[config.mk]
export PLATFORM = ihp-sg13g2
export DESIGN_NAME = hazard_ctrl
export DESIGN_NICKNAME = d
export VERILOG_FILES = /design/src/rtl/mips_pipe_pkg.sv /design/src/rtl/hazard_mem_fsm.sv /design/src/rtl/hazard_ctrl.sv
export SDC_FILE = /design/constraint.sdc
export NUM_CORES = 1
export LEC_CHECK = 0
export ABC_AREA = 1
export BUFFER_PORTS_ARGS = -buffer_cell sg13g2_buf_2
export CORE_UTILIZATION = 35
export DETAILED_ROUTE_END_ITERATION = 8
export PLACE_DENSITY_LB_ADDON = 0.3
export SYNTH_ARGS = -nofsm -noshare
export SYNTH_HDL_FRONTEND = slang
export SYNTH_SLANG_ARGS = --single-unit
[constraint.sdc]
create_clock -name clk -period 1.9 [get_ports clk]
set_input_delay 0.38 -clock clk [delete_from_list [all_inputs] [get_ports clk]]
set_output_delay 0.38 -clock clk [all_outputs]
set_load 0.02 [all_outputs]
[src/rtl/mips_pipe_pkg.sv]
// Shared types and forwarding encodings for the MIPS pipeline hazard logic.
package mips_pipe_pkg;

    typedef enum logic [1:0] {
        IDLE = 2'b00,
        WAIT = 2'b01,
        DONE = 2'b10,
        ERR  = 2'b11
    } hz_state_t;

    localparam logic [1:0] FWD_RF = 2'b00;
    localparam logic [1:0] FWD_W  = 2'b01;
    localparam logic [1:0] FWD_M  = 2'b10;

    // M stage wins over W so the youngest producer supplies the operand; $0 is never forwarded.
    function automatic logic [1:0] fwdSel(
        input logic [4:0] src,
        input logic [4:0] dstM,
        input logic       wrM,
        input logic [4:0] dstW,
        input logic       wrW
    );
        logic [1:0] sel;
        sel = FWD_RF;
        if ((src != 5'd0) && (src == dstM) && wrM) begin
            sel = FWD_M;
        end else if ((src != 5'd0) && (src == dstW) && wrW) begin
            sel = FWD_W;
        end else begin
            sel = FWD_RF;
        end
        return sel;
    endfunction

endpackage

[src/rtl/hazard_mem_fsm.sv]
// Data-memory handshake sequencer: raises dmem_req and holds the pipe until ack,
// or latches a permanent error once the access has waited TIMEOUT cycles.
module hazard_mem_fsm
    import mips_pipe_pkg::*;
#(
    parameter int TIMEOUT = 64
) (
    input  logic clk,
    input  logic reset,
    input  logic access,
    input  logic dmemAck,
    output logic memStall,
    output logic dmemReq,
    output logic memErr
);

    localparam int WCW = $clog2(TIMEOUT + 1);

    hz_state_t        state_r;
    logic [WCW-1:0]   waitCnt_r;
    logic             memErr_r;

    // Handshake state, wait-cycle counter and sticky error flag.
    always_ff @(posedge clk or negedge reset) begin
        if (!reset) begin
            state_r   <= IDLE;
            waitCnt_r <= '0;
            memErr_r  <= 1'b0;
        end else begin
            case (state_r)
                IDLE: begin
                    if (access) begin
                        state_r   <= WAIT;
                        waitCnt_r <= '0;
                    end else begin
                        state_r   <= IDLE;
                    end
                end
                WAIT: begin
                    if (dmemAck) begin
                        state_r <= DONE;
                    end else if (waitCnt_r == WCW'(TIMEOUT - 1)) begin
                        state_r  <= ERR;
                        memErr_r <= 1'b1;
                    end else begin
                        waitCnt_r <= waitCnt_r + WCW'(1);
                    end
                end
                DONE: begin
                    state_r <= IDLE;
                end
                ERR: begin
                    state_r  <= ERR;
                    memErr_r <= 1'b1;
                end
                default: begin
                    state_r <= IDLE;
                end
            endcase
        end
    end

    assign memStall = (access && ((state_r == IDLE) || (state_r == WAIT))) || (state_r == ERR);
    // Gated by reset so a request aborted mid-WAIT drops immediately, without a clock.
    assign dmemReq  = memStall && (state_r != ERR) && reset;
    assign memErr   = memErr_r;

endmodule

[src/rtl/hazard_ctrl.sv]
// Pipeline hazard controller: forwarding selects, load-use/branch stalls, E flush,
// memory-access freeze and a saturating stall-cycle counter.
module hazard_ctrl
    import mips_pipe_pkg::*;
#(
    parameter int TIMEOUT = 64,
    parameter int CNT_W   = 16
) (
    input  logic             clk,
    input  logic             reset,
    input  logic [4:0]       rsD,
    input  logic [4:0]       rtD,
    input  logic [4:0]       rsE,
    input  logic [4:0]       rtE,
    input  logic [4:0]       writeregE,
    input  logic [4:0]       writeregM,
    input  logic [4:0]       writeregW,
    input  logic             regwriteE,
    input  logic             regwriteM,
    input  logic             regwriteW,
    input  logic             memtoregE,
    input  logic             memtoregM,
    input  logic             memwriteM,
    input  logic             branchD,
    input  logic             dmem_ack,
    input  logic             cnt_clr,
    output logic             stallF,
    output logic             stallD,
    output logic             flushE,
    output logic             stallE,
    output logic             stallM,
    output logic             flushW,
    output logic             forwardAD,
    output logic             forwardBD,
    output logic [1:0]       forwardAE,
    output logic [1:0]       forwardBE,
    output logic             dmem_req,
    output logic             mem_err,
    output logic [CNT_W-1:0] stall_cnt
);

    logic lwStall_s;
    logic brStall_s;
    logic memStall_s;
    logic access_s;
    logic frontStall_s;
    logic [CNT_W-1:0] stallCnt_r;

    assign forwardAE = fwdSel(rsE, writeregM, regwriteM, writeregW, regwriteW);
    assign forwardBE = fwdSel(rtE, writeregM, regwriteM, writeregW, regwriteW);
    assign forwardAD = (rsD != 5'd0) && (rsD == writeregM) && regwriteM;
    assign forwardBD = (rtD != 5'd0) && (rtD == writeregM) && regwriteM;

    assign lwStall_s = memtoregE && ((rtE == rsD) || (rtE == rtD));
    assign brStall_s = branchD &&
                       ((regwriteE && ((writeregE == rsD) || (writeregE == rtD))) ||
                        (memtoregM && ((writeregM == rsD) || (writeregM == rtD))));
    assign access_s  = memtoregM || memwriteM;

    hazard_mem_fsm #(
        .TIMEOUT (TIMEOUT)
    ) u_memFsm (
        .clk      (clk),
        .reset    (reset),
        .access   (access_s),
        .dmemAck  (dmem_ack),
        .memStall (memStall_s),
        .dmemReq  (dmem_req),
        .memErr   (mem_err)
    );

    assign frontStall_s = lwStall_s || brStall_s || memStall_s;
    assign stallF = frontStall_s;
    assign stallD = frontStall_s;
    assign stallE = memStall_s;
    assign stallM = memStall_s;
    assign flushW = memStall_s;
    // While memory freezes the pipe, E must hold its instruction rather than take a bubble.
    assign flushE = (lwStall_s || brStall_s) && !memStall_s;

    // Saturating count of front-end stall cycles; clear takes priority.
    always_ff @(posedge clk or negedge reset) begin
        if (!reset) begin
            stallCnt_r <= '0;
        end else if (cnt_clr) begin
            stallCnt_r <= '0;
        end else if (frontStall_s && (stallCnt_r != {CNT_W{1'b1}})) begin
            stallCnt_r <= stallCnt_r + CNT_W'(1);
        end else begin
            stallCnt_r <= stallCnt_r;
        end
    end

    assign stall_cnt = stallCnt_r;

endmodule

==> results of run 1 <==
[routing by layer]
layer	global-route usage	vias up	wire length [um]
Metal4	0.00194	0	344
Metal5	0	-	0
Metal3	0.0956	59	3780
Metal1	-	1230	-
Metal2	0.162	1022	4650
[where the power goes]
part / internal (mW) / switching, mW
Sequential: 0.851 / 0.0410
Clock: 0.101 / 0.119
Combinational: 0.222 / 0.364
[repair_timing]
action / 4_1_cts / 5_1_grt
setup buffers: 0 / 4
hold buffers: 0 / 0
hold endpoints to repair: 0 / 0
setup endpoints to repair: 0 / 8
[cells by family (layout without fill, tap and decap cells)]
family | Yosys count | in the layout | share of synthesized area
XOR/XNOR | 27 | 27 | 0.105
flip-flops | 26 | 26 | 0.341
AND/OR/NAND/NOR | 166 | 166 | 0.377
buffers and inverters | 53 | 147 | 0.0835
AO/OA/AOI/OAI | 36 | 36 | 0.0945
[through the flow]
step	utilization	cells	hold WS, ps	power (mW)	area [um2]
2_1_floorplan	-	308	258	1.24	3740
3_3_place_gp	0.445	391	269	1.48	4490
3_5_place_dp	0.445	391	273	1.48	4490
4_1_cts	0.453	398	287	1.70	4580
5_1_grt	0.457	402	297	1.80	4610
6_report	0.457	402	283	1.70	4610
[state kept, by name (all words and copies together) (netlist names)]
register,cells
u_memFsm.state_r,2
stall_cnt,16
u_memFsm.waitCnt_r,7
u_memFsm.memErr,1
[synth_stat cells]
cell / count
nor3_2: 3
buf_1: 6
nand3_1: 22
nand4_1: 11
nand2b_1: 3
a21oi_1: 13
nand2_2: 3
a22oi_1: 12
nor2b_1: 2
buf_4: 1
buf_2: 1
or3_1: 1
inv_1: 45
nor3_1: 17
dfrbpq_1: 26
xnor2_1: 19
nand2_1: 56
o21ai_1: 10
or2_1: 1
xor2_1: 8
a221oi_1: 1
nor2_1: 36
nor4_1: 10
and2_1: 1
[worst max-delay path, delay by kind of cell]
kind	cells	cell delay (ps)
simple gates	6	520
buf+inv	3	300
compound gates	1	90
[final cells by class]
type,count,area share
Multi-Input combinational cell,229,0.467
Sequential cell,26,0.276
Timing Repair Buffer,95,0.185
Inverter,45,0.0531
Clock buffer,5,0.0157
Clock inverter,2,0.00236
[final timing paths]
check / startpoint / endpoint / slack, ps / cells after the start
max in group asynchronous: reset / u_memFsm.waitCnt_r[5] / 1050 / 3
hold reg to reg: u_memFsm.waitCnt_r[6] / u_memFsm.waitCnt_r[6] / 280 / 1
min in group asynchronous: reset / stall_cnt[7] / 420 / 1
hold / removal: u_memFsm.waitCnt_r[6] / u_memFsm.waitCnt_r[6] / 280 / 1
setup reg to reg: stall_cnt[0] / stall_cnt[6] / 220 / 12
setup / recovery: writeregM[3] / stallD / 220 / 10
==> flow_metrics.py, run 1 <==
metrics = {
    "clock_network": {
        "clock-root-buffer": "buf_4",
        "cts.path.max_buffers": 2,
        "cts_buffers": 5,
        "cts_tree": "built",
        "ctsResizeCount": 0,
        "cts_max_level": 2,
        "clock-sinks": 26,
        "clock_latency_ps": 190,
        "clk_pin_slew_ps": 50,
    },
    "layout": {
        "antenna_cells": 0,
        "seq_area_um2": 1270,
        "nets": 448,
        "drive_gt1_frac": 0.224,
        "fillers": 636,
        "final_cell_mix": "77 x buf_2, 56 x nand2_1, 47 x inv_1",
        "multi_input_area_um2": 2150,
        "mostFrequentLayoutCell": "buf_2",
        "syn2layout_area_growth_pct": 23.2,
    },
    "critical_path": {
        "cp.required_ps": 1520,
        "crit_top_cell": "nand2_1",
        "worst-path-max-fanout": 5,
        "path_class": "primary input to output port",
        "critPathArrivalTime_ps": 1300,
        "worstPathCellList": "buf_2 -> inv_1 -> a22oi_1 -> nand4_1 -> nand2_1 -> nand2_1 -> nand2_1 -> nand2_1 -> nand3_1 -> buf_2",
        "endpoint_kind": "output port",
        "critPathSlowestCell": "nand4_1",
        "start_kind": "primary input",
        "max_stage_delay_ps": 190,
    },
    "global_route": {
        "grt_max_degree": 9,
        "grt_pass1_vias": 2259,
        "antenna_found_initial": 0,
        "grt_pass1_wl_um": 14100,
        "grt_overflow": 0,
        "groute.usage.overall": 0.0628,
    },
    "timing": {
        "tns_ps": 0,
        "hold_viol": 0,
        "skew_ps": 5.63,
        "fmax_mhz": 596,
        "worst_slack_ps": 221,
        "drv_fanout": 0,
        "rsz0062_at_grt": "false",
        "slew_headroom": 0.892,
        "period_share": 0.884,
        "post-route-min-period_ps": 1680,
        "setup_violations": 0,
        "worst_slew_pin_slew_ps": 272,
        "slew_viol_final": 0,
    },
    "synthesis": {
        "synthCells": 308,
        "synth_area_leaders": "dfrbpq_1 34%, nand2_1 11%, xnor2_1 7.4%",
        "yosys.area.top_type_share": 0.341,
        "synth_top_area_cell": "dfrbpq_1",
        "ys_ff_latch": 26,
        "seq_area_frac_synth": 0.341,
        "ys_types": 24,
        "syn_area_um2": 3740,
        "synth_fp_nets": 354,
        "yosysWarnings": 1,
        "avgSynthCellArea_um2": 12.1,
    },
    "hold_path": {
        "hold_path_class": "flop to flop",
    },
    "drt": {
        "routedWlPerCell_um": 21.8,
        "first_iter_violations": 134,
        "routed_wl_um": 8770,
        "via_per_inst": 5.75,
        "via_count": 2311,
        "drtAntennaViolNets": 0,
        "firstDrtPassIters": 4,
        "drc_errors": 0,
    },
    "floorplan": {
        "die_h_um": 138,
        "rows": 26,
        "core-area_um2": 10100,
        "initial_core_util": 0.370,
        "tapCellCount": 0,
        "fp.dieW_um": 138,
        "ios": 76,
        "die_area_um2": 19100,
    },
    "pwr": {
        "p_per_area_nw_per_um2": 369,
        "p_leak_nw": 361,
        "ir_worst_vdd_mv": 3.44,
    },
    "placed_design": {
        "place_ws_ps": 140,
        "routabilityCongestion": 0.546,
        "io_buffers": 75,
        "hpwl_um": 7400,
    },
    "flow_run": {
        "drv_cap": 0,
    },
    "run_status": {
        "status": "finished, final reports clean",
    },
}
(Power assumes the default switching activity.)
==> run 2: changes to the inputs <==
--- a/config.mk
+++ b/config.mk
@@ -7,7 +7,7 @@
 export LEC_CHECK = 0
 export ABC_AREA = 1
 export BUFFER_PORTS_ARGS = -buffer_cell sg13g2_buf_2
-export CORE_UTILIZATION = 35
+export CORE_UTILIZATION = 53
 export DETAILED_ROUTE_END_ITERATION = 8
 export PLACE_DENSITY_LB_ADDON = 0.3
 export SYNTH_ARGS = -nofsm -noshare
==> run 2 against run 1 <==
Power decreased by 1.8%. Design area decreased by 1.0%. Sequential share of layout area increased by 0.29 points. Flip-flop and latch count unchanged. Critical path type unchanged. Critical endpoint is now stallF. Worst setup slack got worse by 39 ps.
==> flow_metrics.py, run 2 (synthesized netlist as in run 1, its figures left out) <==
metrics = {
    "clock_network": {
        "cts_buffers": 5,
        "clk_pin_slew_ps": 50,
        "cts.path.max_buffers": 2,
        "ctsResizeCount": 0,
        "cts_max_level": 2,
        "clock_latency_ps": 200,
        "clock-sinks": 26,
        "clock-root-buffer": "buf_4",
        "post-cts-setup-buffers": 0,
        "cts_hold_buf": 0,
        "cts_tree": "built",
    },
    "timing": {
        "rsz0062_at_grt": "false",
        "slew_viol_final": 0,
        "worst_slew_pin_slew_ps": 259,
        "tns_ps": 0,
        "setup_violations": 0,
        "slew_headroom": 0.897,
        "period_share": 0.904,
        "skew_ps": 2.57,
        "drv_fanout": 0,
        "hold_viol": 0,
        "post-route-min-period_ps": 1720,
        "fmax_mhz": 582,
    },
    "floorplan": {
        "initial_core_util": 0.564,
        "tapCellCount": 0,
        "rows": 21,
        "fp.dieW_um": 119,
        "die_h_um": 119,
        "ios": 76,
        "die_area_um2": 14200,
        "core-area_um2": 6630,
    },
    "drt": {
        "wl_metal4_um": 257,
        "wl_metal2_um": 4470,
        "drc_errors": 0,
        "firstDrtPassIters": 4,
        "routedWlPerCell_um": 21.4,
        "via_count": 2263,
        "drtAntennaViolNets": 0,
        "wl_metal3_um": 3780,
        "routed_wl_um": 8530,
        "first_iter_violations": 128,
        "via_per_inst": 5.67,
    },
    "hold_path": {
        "holdCritStartpoint": "u_memFsm.waitCnt_r[6]",
        "hold_path_class": "flop to flop",
    },
    "critical_path": {
        "cp.required_ps": 1520,
        "crit_buf_inv": 3,
        "start_kind": "primary input",
        "crit_start": "rsD[4]",
        "path_class": "primary input to output port",
        "r2r-start": "stall_cnt[0]",
        "rrSetupSlack_ps": 230,
        "critPathTopFamily": "simple AND/OR/NAND/NOR gates",
        "max_stage_delay_ps": 130,
        "endpoint_kind": "output port",
        "worstPathCellList": "buf_2 -> inv_1 -> nor2_1 -> nor3_1 -> nand3_1 -> o21ai_1 -> nand2_1 -> nand2_1 -> nand2_1 -> nand3_1 -> buf_2",
        "critPathArrivalTime_ps": 1340,
        "worst-path-max-fanout": 6,
        "crit_top_cell": "nand2_1",
        "critPathSlowestCell": "buf_2",
    },
    "pwr": {
        "p_leak_nw": 145,
        "p_per_area_nw_per_um2": 366,
        "p_total_mw": 1.67,
        "ir_worst_vdd_mv": 4.27,
    },
    "layout": {
        "drive_gt1_frac": 0.218,
        "final_core_util": 0.688,
        "antenna_cells": 0,
        "nets": 445,
        "layoutNonFillerInstCount": 399,
        "mostFrequentLayoutCell": "buf_2",
        "final_cell_mix": "76 x buf_2, 56 x nand2_1, 47 x inv_1",
        "syn2layout_area_growth_pct": 22.0,
        "largest_reg_flops": 16,
    },
    "global_route": {
        "grt_pass1_vias": 2265,
        "antenna_found_initial": 0,
        "groute.usage.overall": 0.0842,
        "grt_pass1_wl_um": 13700,
        "grt_overflow": 0,
        "grt_max_degree": 9,
    },
    "placed_design": {
        "place_inst": 390,
        "io_buffers": 75,
        "hpwl_um": 7150,
        "routabilityCongestion": 0.570,
    },
    "flow_run": {
        "drv_cap": 0,
    },
    "run_status": {
        "status": "finished, final reports clean",
    },
}
-- run 2: worst reg2reg max path, stage delays in order (launching register included) --
cell      delay, ps
dfrbpq_1        240
nand2_2          90
nor3_2          100
nand4_1         190
nor3_2          120
nand4_1         160
nor3_2          130
nand3_1         130
nand2_2          80
buf_1           170
nand3_1         100
nand2_1          50
-- run 2: worst paths after layout --
| kind | depth (start not counted) | endpoint |
|---|---|---|
| min in group asynchronous | 1 | u_memFsm.waitCnt_r[1] |
| max reg2reg | 11 | stall_cnt[6] |
| max | 11 | stallF |
| min reg2reg | 1 | u_memFsm.waitCnt_r[6] |
| min | 1 | u_memFsm.waitCnt_r[6] |
| max in group asynchronous | 3 | stall_cnt[15] |
-- run 2: final cells by class --
cell class                 instances  area [um2]
sequential                        26        1270
clock inverter                     2        10.9
timing repair buffer              92         806
inverter                          45         245
multi-input combinational        229        2150
fill                             372        2070
clock buffer                       5        72.6
-- run 2: layer usage --
metal	global-route usage	vias up	share of wire
Metal1	-	1221	-
Metal2	0.212	979	0.52
Metal3	0.134	61	0.44
Metal4	0	2	0.030
Metal5	0	-	0.0030
-- run 2: power by group --
| part | internal, mW | total (mW) | switching (mW) |
|---|---|---|---|
| clock network | 0.101 | 0.219 | 0.118 |
| registers | 0.851 | 0.893 | 0.0421 |
| logic | 0.196 | 0.557 | 0.361 |
-- run 2: metrics by stage --
step / hold WS (ps) / cell area [um2] / setup WS, ps
2_1_floorplan: 258 / 3740 / 224
3_3_place_gp: 269 / 4460 / 177
3_5_place_dp: 270 / 4460 / 157
4_1_cts: 285 / 4550 / 152
5_1_grt: 301 / 4560 / 20.2
6_report: 283 / 4560 / 183
==> run 3: changes to the inputs <==
--- a/config.mk
+++ b/config.mk
@@ -7,7 +7,9 @@
 export LEC_CHECK = 0
 export ABC_AREA = 1
 export BUFFER_PORTS_ARGS = -buffer_cell sg13g2_buf_2
+export CORE_ASPECT_RATIO = 1.25
 export CORE_UTILIZATION = 53
+export CTS_CLUSTER_DIAMETER = 100
 export DETAILED_ROUTE_END_ITERATION = 8
 export PLACE_DENSITY_LB_ADDON = 0.3
 export SYNTH_ARGS = -nofsm -noshare
==> run 3 against run 2 <==
Clock skew hardly changed. Cell count grew 0.25%. Clock power shrank 2%. Design area increased by 0.24%. Global-route usage is 0.30 points higher. Core utilization down 1.1 points. Clock-buffer cell count unchanged. Power is 0.63% lower. Sequential power hardly changed. Non-clock buffer count is 1 higher. Flip-flop and latch count is the same. Critical path type unchanged. Largest cell class unchanged.
==> flow_metrics.py, run 3 (synthesized netlist as in run 1, its figures left out) <==
metrics = {
    "timing": {
        "slew_viol_final": 0,
        "post-route-min-period_ps": 1710,
        "worst_slew_pin_slew_ps": 255,
        "period_share": 0.901,
        "tns_ps": 0,
        "drv_fanout": 0,
        "skew_ps": 2.44,
        "fmax_mhz": 584,
        "setup_violations": 0,
        "rsz0062_at_grt": "false",
        "hold_viol": 0,
        "slew_headroom": 0.898,
    },
    "drt": {
        "wl_metal3_um": 3640,
        "firstDrtPassIters": 4,
        "wl_metal4_um": 336,
        "drtAntennaViolNets": 0,
        "via_count": 2314,
        "wl_metal2_um": 4740,
        "via_per_inst": 5.79,
        "routed_wl_um": 8720,
        "drc_errors": 0,
        "routedWlPerCell_um": 21.8,
        "first_iter_violations": 217,
    },
    "layout": {
        "fillers": 375,
        "nets": 446,
        "mostFrequentLayoutCell": "buf_2",
        "final_area_um2": 4570,
        "antenna_cells": 0,
        "layoutNonFillerInstCount": 400,
        "final_cell_mix": "78 x buf_2, 56 x nand2_1, 47 x inv_1",
        "largest_reg_flops": 16,
        "multi_input_area_um2": 2150,
        "seq_area_um2": 1270,
        "final_core_util": 0.677,
        "drive_gt1_frac": 0.223,
        "syn2layout_area_growth_pct": 22.3,
    },
    "flow_run": {
        "drv_cap": 0,
    },
    "critical_path": {
        "worst-path-max-fanout": 6,
        "cp.required_ps": 1520,
        "path_class": "primary input to output port",
        "crit_start": "rsD[4]",
        "reg2reg_depth": 13,
        "rrSetupSlack_ps": 200,
        "r2r-start": "stall_cnt[0]",
        "start_kind": "primary input",
        "critPathArrivalTime_ps": 1330,
        "endpoint_kind": "output port",
        "worstReg2RegEnd": "stall_cnt[3]",
        "crit_end": "stallD",
    },
    "floorplan": {
        "ios": 76,
        "tapCellCount": 0,
        "die_h_um": 129,
        "fp.dieW_um": 110,
        "rows": 24,
        "core-area_um2": 6750,
        "initial_core_util": 0.554,
        "die_area_um2": 14200,
    },
    "clock_network": {
        "cts_tree": "built",
        "cts_buffers": 5,
        "clock_latency_ps": 190,
        "clk_pin_slew_ps": 50,
        "cts.path.max_buffers": 2,
        "cts_max_level": 2,
        "clock-root-buffer": "buf_4",
        "clock-sinks": 26,
        "cts_hold_buf": 0,
    },
    "placed_design": {
        "io_buffers": 75,
        "hpwl_um": 7450,
        "dpl_cell_area_um2": 4470,
        "place_inst": 391,
        "routabilityCongestion": 0.589,
    },
    "pwr": {
        "p_per_area_nw_per_um2": 363,
        "ir_worst_vdd_mv": 7.14,
        "p_leak_nw": 156,
    },
    "global_route": {
        "grt_pass1_wl_um": 14100,
        "grt_pass1_vias": 2262,
        "grt_overflow": 0,
        "antenna_found_initial": 0,
        "groute.usage.overall": 0.0871,
        "grt_max_degree": 9,
    },
    "hold_path": {
        "hold_path_class": "flop to flop",
    },
    "run_status": {
        "status": "finished, final reports clean",
    },
}
==> run 3: cell types whose count changed in the layout (fill, tap and decap cells not counted) <==
cell   delta
buf_1     -1
buf_2     +2
==> run 3: timing repair <==
item                       CTS  global route
setup buffers                0             2
setup endpoints to repair    0            10
gates resized for setup      0             1
==> run 3: per-stage QoR <==
stage                     setup WS, ps  total power, mW  hold WS (ps)
after detailed placement           150             1.45           276
after floorplan                    224             1.24           258
final                              189             1.66           284
after global routing              1.91             1.75           299
after CTS                          129             1.67           288
after global placement             202             1.44           268
==> run 3: power by group <==
| group | switching [mW] | total [mW] | internal [mW] |
|---|---|---|---|
| combinational | 0.357 | 0.551 | 0.194 |
| clock | 0.114 | 0.214 | 0.100 |
| sequential | 0.0413 | 0.893 | 0.851 |
| total | 0.512 | 1.66 | 1.15 |
==> run 3: worst min path at each step <==
stage	start	to	slack, ps	cells after the start
floorplan	u_memFsm.waitCnt_r[6]	u_memFsm.waitCnt_r[6]	260	1
global placement	u_memFsm.waitCnt_r[6]	u_memFsm.waitCnt_r[6]	270	1
detailed placement	u_memFsm.waitCnt_r[6]	u_memFsm.waitCnt_r[6]	280	1
CTS	u_memFsm.waitCnt_r[6]	u_memFsm.waitCnt_r[6]	290	1
global route	u_memFsm.waitCnt_r[6]	u_memFsm.waitCnt_r[6]	300	1
finish	u_memFsm.waitCnt_r[6]	u_memFsm.waitCnt_r[6]	280	1
==> run 3: area by class of cell <==
| class | instances | share of cell area |
|---|---|---|
| clock inverters | 2 | 0.00238 |
| flip-flops and latches | 26 | 0.279 |
| multi-input cells | 229 | 0.471 |
| inverters | 45 | 0.0536 |
| clock buffers | 5 | 0.0159 |
| repair buffers | 93 | 0.179 |
==> run 3: critical path: stages <==
cell	delay [ps]
buf_2	60
inv_1	100
nor2_1	60
nor3_1	110
nand3_1	90
o21ai_1	120
nand2_1	70
nand2_1	40
nand2_1	60
nand3_1	110
buf_2	140
==> run 3: layer usage <==
metal	share of wire	track usage	vias to the layer above
Metal4	0.039	0	0
Metal2	0.54	0.245	1017
Metal1	-	-	1228
Metal3	0.42	0.122	69
Metal5	0	0	-
